File: src/rtl/imem_pkg.sv
// Shared types and width helpers for the instruction-fetch refill controller.
// Optional statistics counter is enabled by defining ICACHE_STATS_EN.
package imem_pkg;

    typedef enum logic [2:0] {
        S_WAIT_INIT = 3'd0,
        S_LOOKUP    = 3'd1,
        S_REQ       = 3'd2,
        S_WAIT_ACK  = 3'd3,
        S_COMMIT    = 3'd4
    } state_t;

    localparam int DEF_ADDR_W     = 8;
    localparam int DEF_DATA_W     = 32;
    localparam int DEF_LINE_WORDS = 4;
    localparam int DEF_LINES      = 16;

    function automatic int off_width(input int line_words);
        return $clog2(line_words);
    endfunction

    function automatic int idx_width(input int lines);
        return $clog2(lines);
    endfunction

    function automatic int tag_width(input int addr_w, input int line_words, input int lines);
        return addr_w - $clog2(line_words) - $clog2(lines);
    endfunction

    // Clears the offset bits so the result addresses word 0 of the line.
    function automatic logic [31:0] line_base(input logic [31:0] addr, input int off_w);
        return (addr >> off_w) << off_w;
    endfunction

endpackage

File: src/rtl/imem_refill_ctrl_line_ram.sv
// Direct-mapped instruction line storage: valid bits, tags and data words.
// Asynchronous read port; valid bits clear asynchronously on reset.
module icache_line_ram
    import imem_pkg::*;
#(
    parameter int ADDR_W     = DEF_ADDR_W,
    parameter int DATA_W     = DEF_DATA_W,
    parameter int LINE_WORDS = DEF_LINE_WORDS,
    parameter int LINES      = DEF_LINES
) (
    input  logic                                            clk_in,
    input  logic                                            reset,
    input  logic [idx_width(LINES)-1:0]                     rd_idx,
    input  logic [off_width(LINE_WORDS)-1:0]                rd_off,
    output logic                                            rd_valid,
    output logic [tag_width(ADDR_W, LINE_WORDS, LINES)-1:0] rd_tag,
    output logic [DATA_W-1:0]                               rd_data,
    input  logic                                            wr_en,
    input  logic [idx_width(LINES)-1:0]                     wr_idx,
    input  logic [off_width(LINE_WORDS)-1:0]                wr_off,
    input  logic [DATA_W-1:0]                               wr_data,
    input  logic                                            commit_en,
    input  logic [idx_width(LINES)-1:0]                     commit_idx,
    input  logic [tag_width(ADDR_W, LINE_WORDS, LINES)-1:0] commit_tag,
    input  logic                                            inv_en,
    input  logic [idx_width(LINES)-1:0]                     inv_idx
);

    localparam int TAG_W = tag_width(ADDR_W, LINE_WORDS, LINES);

    logic [LINES-1:0]  valid_q;
    logic [LINES-1:0]  valid_d;
    logic [TAG_W-1:0]  tag_mem  [LINES];
    logic [DATA_W-1:0] data_mem [LINES][LINE_WORDS];

    assign rd_valid = valid_q[rd_idx];
    assign rd_tag   = tag_mem[rd_idx];
    assign rd_data  = data_mem[rd_idx][rd_off];

    always_comb begin
        valid_d = valid_q;
        if (commit_en) valid_d[commit_idx] = 1'b1;
        if (inv_en)    valid_d[inv_idx]    = 1'b0;
    end

    always_ff @(posedge clk_in or posedge reset) begin
        if (reset) valid_q <= '0;
        else       valid_q <= valid_d;
    end

    // Tag and data contents are only meaningful behind a set valid bit, so no reset.
    always_ff @(posedge clk_in) begin
        if (commit_en) tag_mem[commit_idx] <= commit_tag;
        if (wr_en)     data_mem[wr_idx][wr_off] <= wr_data;
    end

endmodule

File: src/rtl/imem_refill_ctrl.sv
// Instruction-fetch refill controller: answers CPU fetches from the line buffer
// and refills missing lines word by word from DDR2. Macro: ICACHE_STATS_EN.
module imem_refill_ctrl
    import imem_pkg::*;
#(
    parameter int ADDR_W     = DEF_ADDR_W,
    parameter int DATA_W     = DEF_DATA_W,
    parameter int LINE_WORDS = DEF_LINE_WORDS,
    parameter int LINES      = DEF_LINES
) (
    input  logic              clk_in,
    input  logic              reset,
    input  logic              mem_ready,
    input  logic [ADDR_W-1:0] fetch_addr,
    output logic              fetch_hit,
    output logic [DATA_W-1:0] fetch_data,
    output logic              mem_req,
    output logic [ADDR_W-1:0] mem_addr,
    input  logic              mem_ack,
    input  logic [DATA_W-1:0] mem_rdata,
    output logic [15:0]       refill_count
);

    localparam int OFF_W = off_width(LINE_WORDS);
    localparam int IDX_W = idx_width(LINES);
    localparam int TAG_W = tag_width(ADDR_W, LINE_WORDS, LINES);
    localparam logic [OFF_W-1:0] LAST_W = OFF_W'(LINE_WORDS - 1);

    state_t            state_q, state_d;
    logic [ADDR_W-1:0] base_q, base_d;
    logic [OFF_W-1:0]  w_q, w_d;
    logic              mem_req_q, mem_req_d;
    logic [ADDR_W-1:0] mem_addr_q, mem_addr_d;

    logic [OFF_W-1:0]  f_off;
    logic [IDX_W-1:0]  f_idx;
    logic [TAG_W-1:0]  f_tag;
    logic [IDX_W-1:0]  fill_idx;
    logic [TAG_W-1:0]  fill_tag;
    logic              rd_valid;
    logic [TAG_W-1:0]  rd_tag;
    logic [DATA_W-1:0] rd_data;
    logic              hit_raw;
    logic              wr_en, commit_en, inv_en;

    assign f_off    = fetch_addr[OFF_W-1:0];
    assign f_idx    = fetch_addr[OFF_W +: IDX_W];
    assign f_tag    = fetch_addr[ADDR_W-1 -: TAG_W];
    assign fill_idx = base_q[OFF_W +: IDX_W];
    assign fill_tag = base_q[ADDR_W-1 -: TAG_W];

    icache_line_ram #(
        .ADDR_W     (ADDR_W),
        .DATA_W     (DATA_W),
        .LINE_WORDS (LINE_WORDS),
        .LINES      (LINES)
    ) u_line_ram (
        .clk_in     (clk_in),
        .reset      (reset),
        .rd_idx     (f_idx),
        .rd_off     (f_off),
        .rd_valid   (rd_valid),
        .rd_tag     (rd_tag),
        .rd_data    (rd_data),
        .wr_en      (wr_en),
        .wr_idx     (fill_idx),
        .wr_off     (w_q),
        .wr_data    (mem_rdata),
        .commit_en  (commit_en),
        .commit_idx (fill_idx),
        .commit_tag (fill_tag),
        .inv_en     (inv_en),
        .inv_idx    (f_idx)
    );

    // Hit is combinational so a resident word costs the stalled CPU no cycles.
    assign hit_raw    = rd_valid && (rd_tag == f_tag);
    assign fetch_hit  = (state_q == S_LOOKUP) && hit_raw;
    assign fetch_data = fetch_hit ? rd_data : '0;
    assign mem_req    = mem_req_q;
    assign mem_addr   = mem_addr_q;

    always_comb begin
        state_d    = state_q;
        base_d     = base_q;
        w_d        = w_q;
        mem_req_d  = mem_req_q;
        mem_addr_d = mem_addr_q;
        wr_en      = 1'b0;
        commit_en  = 1'b0;
        inv_en     = 1'b0;
        case (state_q)
            S_WAIT_INIT: begin
                if (mem_ready) state_d = S_LOOKUP;
            end
            S_LOOKUP: begin
                if (!hit_raw) begin
                    base_d  = ADDR_W'(line_base(32'(fetch_addr), OFF_W));
                    w_d     = '0;
                    inv_en  = 1'b1;
                    state_d = S_REQ;
                end
            end
            S_REQ: begin
                // REQ is also the mandatory idle gap between two requests.
                mem_req_d  = 1'b1;
                mem_addr_d = base_q | ADDR_W'(w_q);
                state_d    = S_WAIT_ACK;
            end
            S_WAIT_ACK: begin
                if (mem_ack) begin
                    wr_en     = 1'b1;
                    mem_req_d = 1'b0;
                    if (w_q == LAST_W) begin
                        state_d = S_COMMIT;
                    end else begin
                        w_d     = w_q + OFF_W'(1);
                        state_d = S_REQ;
                    end
                end
            end
            S_COMMIT: begin
                commit_en = 1'b1;
                state_d   = S_LOOKUP;
            end
            default: state_d = S_WAIT_INIT;
        endcase
    end

    always_ff @(posedge clk_in or posedge reset) begin
        if (reset) begin
            state_q    <= S_WAIT_INIT;
            base_q     <= '0;
            w_q        <= '0;
            mem_req_q  <= 1'b0;
            mem_addr_q <= '0;
        end else begin
            state_q    <= state_d;
            base_q     <= base_d;
            w_q        <= w_d;
            mem_req_q  <= mem_req_d;
            mem_addr_q <= mem_addr_d;
        end
    end

`ifdef ICACHE_STATS_EN
    logic [15:0] refill_count_q, refill_count_d;
    logic        refill_start;

    assign refill_start = (state_q == S_LOOKUP) && !hit_raw;

    always_comb begin
        refill_count_d = refill_count_q;
        if (refill_start && (refill_count_q != 16'hFFFF))
            refill_count_d = refill_count_q + 16'd1;
    end

    always_ff @(posedge clk_in or posedge reset) begin
        if (reset) refill_count_q <= '0;
        else       refill_count_q <= refill_count_d;
    end

    assign refill_count = refill_count_q;
`else
    assign refill_count = 16'h0000;
`endif

endmodule
File: config.mk
export PLATFORM = asap7
export DESIGN_NAME = imem_refill_ctrl
export DESIGN_NICKNAME = d
export VERILOG_FILES = /design/src/rtl/imem_pkg.sv /design/src/rtl/imem_refill_ctrl_line_ram.sv /design/src/rtl/imem_refill_ctrl.sv
export SDC_FILE = /design/constraint.sdc
export NUM_CORES = 2
export LEC_CHECK = 0
export ABC_AREA = 1
export ABC_CLOCK_PERIOD_IN_PS = 623
export BUFFER_PORTS_ARGS = -buffer_cell BUFx3_ASAP7_75t_R
export CAP_MARGIN = 5
export CELL_PAD_IN_SITES_DETAIL_PLACEMENT = 2
export CELL_PAD_IN_SITES_GLOBAL_PLACEMENT = 2
export CORE_AREA = 1 1 54.1 54.3
export CORNER = BC
export CTS_BUF_LIST = BUFx4_ASAP7_75t_R
export CTS_CLUSTER_DIAMETER = 50
export DETAILED_ROUTE_END_ITERATION = 8
export DIE_AREA = 0 0 55.1 55.3
export PLACE_DENSITY_LB_ADDON = 0.1
export SYNTH_ARGS = -nofsm -noshare
export SYNTH_HDL_FRONTEND = slang
export SYNTH_SLANG_ARGS = --single-unit
File: constraint.sdc
# times in ps, capacitances in fF
create_clock -name clk_in -period 623 [get_ports clk_in]
set_input_delay 31.15 -clock clk_in [delete_from_list [all_inputs] [get_ports clk_in]]
set_output_delay 31.15 -clock clk_in [all_outputs]
set_load 2 [all_outputs]
==> out/metrics.yaml <==
maxSlewViolCount: 3
top_usage_layer: "M2"
cap_violations: 0
yosys-top-cells-area: "DFFHQNx1 (45%), AO21x1 (17%), NOR2x1 (14%), OA22x2 (9.5%), BUFx2 (4.1%)"
start_util_pct: 47.6
die_area_um2: 3050
dp_slack_ps: 176
grt-ovfl-total: 0
totalPowerFinal_uw: 18700
finClkSkew_ps: 8.35
period_share_pct: 77.7
grtUsagem2_pct: 36.3
core_um2: 2820
cp.required_ps: 592
holdWs_ps: 8.08
routabilityCongestion: 0.565
cts_resized: 0
yosysMostFrequentCell: "AO21x1"
r2r_slack_ps: 202
relSlewSlack_pct: -0.599
drive_gt1_share_pct: 23.3
status: "complete, but fails checks"
final.min_clock_period_ps: 484
grt_pass1_wl_mm: 55.8
finalSetupViolCount: 0
cts_buffers: 372
start_kind: "input pin"
grt_max_degree: 73
fin_ws_ps: 139
holdCritPathClass: "in -> reg"
dp_cells: 9645
hold_violations: 0
synth_ff_type: "DFFHQNx1"
fmax_mhz: 2070
wl_per_cell_um: 3.77
cp-end-kind: "primary output"
die_x_um: 55.1
path_class: "in -> out"
grt_pass1_vias: 87207
drtIter0Drc: 2000
fp.dieH_um: 55.3
ys_seq_elements: 2116
m3_usage_pct: 31.2
wl_mm: 39.4
drc: 0
clk_latency_ps: 117
r2r-start: "state_q[2]$_DFFE_PP0P_"
cts-root-buf: "BUFx4"
clk_pin_slew_ps: 13
ys_seq_area_share_pct: 46.2
postSynthCellCount: 9666
syn_area_per_cell_um2: 0.139
async_flop_share_pct: 1.70
vias: 92655
multi_input_area_um2: 637
fin_cells: 10470
m4_usage_pct: 3.03
worstHoldStart: "mem_rdata[8]"
cts_tree: "done"
r2r-end: "u_line_ram.data_mem[11][127]$_DFFE_PP_"
cts_max_level: 5
synth_top_area_share_pct: 45.2
cts_max_path_buffers: 4
worst_pin_slew_ps: 322
vias_per_cell: 8.85
portBuffers: 85
cp.arrival_ps: 453
ff_latch_area_um2: 620
synth_top_area_cell: "DFFHQNx1"
ys_warn_count: 1
tns_ps: 0
p_leak_uw: 0.802
synth_cell_types: 43
min_to: "u_line_ram.data_mem[2][8]$_DFFE_PP_"
num_rows: 197
yosys-top-cells-count: "AO21x1 (2,560), NOR2x1 (2,170), DFFHQNx1 (2,080)"
clock_sinks: 2116
min_path_cells: 4
antenna_cells: 0
syn_area_um2: 1340
hold_buffers: 214
violations: "slew limit"
ios: 102
worst-path-max-fanout: 35
fin_nets: 9684
grt_setup_unrepaired: "no"
ant_nets: 0
postCtsSetupRepairBufs: 0
fill_cells: 17438
worst_ir_drop_vdd_uv: 3160
powerDensity_nw_per_um2: 13500
synthToLayoutAreaGrowth_pct: 3.55
first_pass_iters: 6
hpwlAfterDp_mm: 23.0
gr-usage-all-layers_pct: 14.9
reg2regPathDepth: 8
[cells in the final DEF (no fill, tap or decap), types with 2 or more instances in the layout]
cell type / synthesis / layout
DFFHQNx1: 2080 / 2080
TIEHIx1: 1 / 36
AOI21x1: 49 / 49
AOI211x1: 5 / 5
BUFx6f: 70 / 66
INVx3: 1 / 6
BUFx2: 762 / 214
NOR3x1: 12 / 12
AO221x1: 17 / 17
NAND2x2: 8 / 9
NOR2x1: 2170 / 2170
NAND2x1: 133 / 132
AND2x2: 125 / 125
INVx2: 7 / 32
AO21x1: 2560 / 2560
NAND3x1: 4 / 4
OR2x2: 9 / 9
OA211x2: 9 / 9
OA221x2: 4 / 4
AND3x1: 80 / 80
DFFASRHQNx1: 36 / 36
OR4x1: 2 / 2
INVx1: 137 / 134
INVx4: 0 / 4
AO21x2: 4 / 4
OAI21x1: 88 / 88
OA21x2: 67 / 67
BUFx3: 105 / 238
AOI221x1: 36 / 36
OAI22x1: 110 / 110
AND4x1: 7 / 7
TIELOx1: 1 / 16
NOR2x2: 52 / 52
XOR2x1: 2 / 2
BUFx4: 1 / 580
OA22x2: 877 / 877
[power by group]
| part | total [uW] | switching (uW) | internal, uW |
|---|---|---|---|
| combinational | 4800 | 1980 | 2820 |
| clock | 4120 | 1920 | 2200 |
| sequential | 9790 | 1340 | 8450 |
| total | 18700 | 5230 | 13500 |
[worst max path at each step]
| stage | cells after the start | end | startpoint |
|---|---|---|---|
| 3_3_place_gp | 11 | fetch_data[0] | fetch_addr[2] |
| 4_1_cts | 15 | fetch_data[19] | fetch_addr[2] |
| 3_5_place_dp | 11 | fetch_data[0] | fetch_addr[2] |
| 5_1_grt | 13 | fetch_data[29] | fetch_addr[2] |
| 6_report | 14 | fetch_data[0] | fetch_addr[2] |
| 2_1_floorplan | 12 | fetch_data[10] | fetch_addr[3] |
[critical path, stage by stage]
cell and delay, ps:
BUFx2 10, BUFx3 30, BUFx2 34, INVx11 13, NAND2x2 55, BUFx3 42, BUFx3 38, OA22x2 28
AO21x1 14, AND3x1 19, AOI221x1 18, NOR2x1 19, NOR2x1 10, BUFx3 21
[kinds of logic after synthesis]
kind of cell / share of synthesized area, %
flops: 46.2
buf+inv: 6.39
other cells: 0.00651
compound gates: 30.1
simple gates: 17.3
xor+xnor: 0.0260
[layout make-up]
cell class / instances / share of cell area (%)
Inverter: 147 / 0.492
Clock buffer: 580 / 4.26
Clock inverter: 31 / 0.142
Timing Repair Buffer: 518 / 3.31
Tap cell: 593 / 1.24
Multi-Input combinational cell: 6433 / 45.8
Sequential cell: 2116 / 44.6
Tie cell: 52 / 0.164
[metal layers]
metal,routed length [um],vias up
M5,697,0
M4,3540,615
M1,-,33067
M6,0,0
M3,19300,4594
M7,0,-
M2,15900,54379
[registers in the layout, indices dropped and copies added, names as in the netlist]
name,cells
mem_addr,8
u_line_ram.data_mem,2048
u_line_ram.valid_q,16
mem_req,1
w_q,2
state_q,3
base_q,6
u_line_ram.tag_mem,32
[stage by stage]
stage | utilization [%] | instance area (um2)
CTS | 49.3 | 1390
detailed placement | 46.6 | 1310
global placement | 46.6 | 1310
global route | 49.3 | 1390
floorplan | - | 1350
finish | 49.3 | 1390
Note: power is estimated with default switching activity, not from simulation.
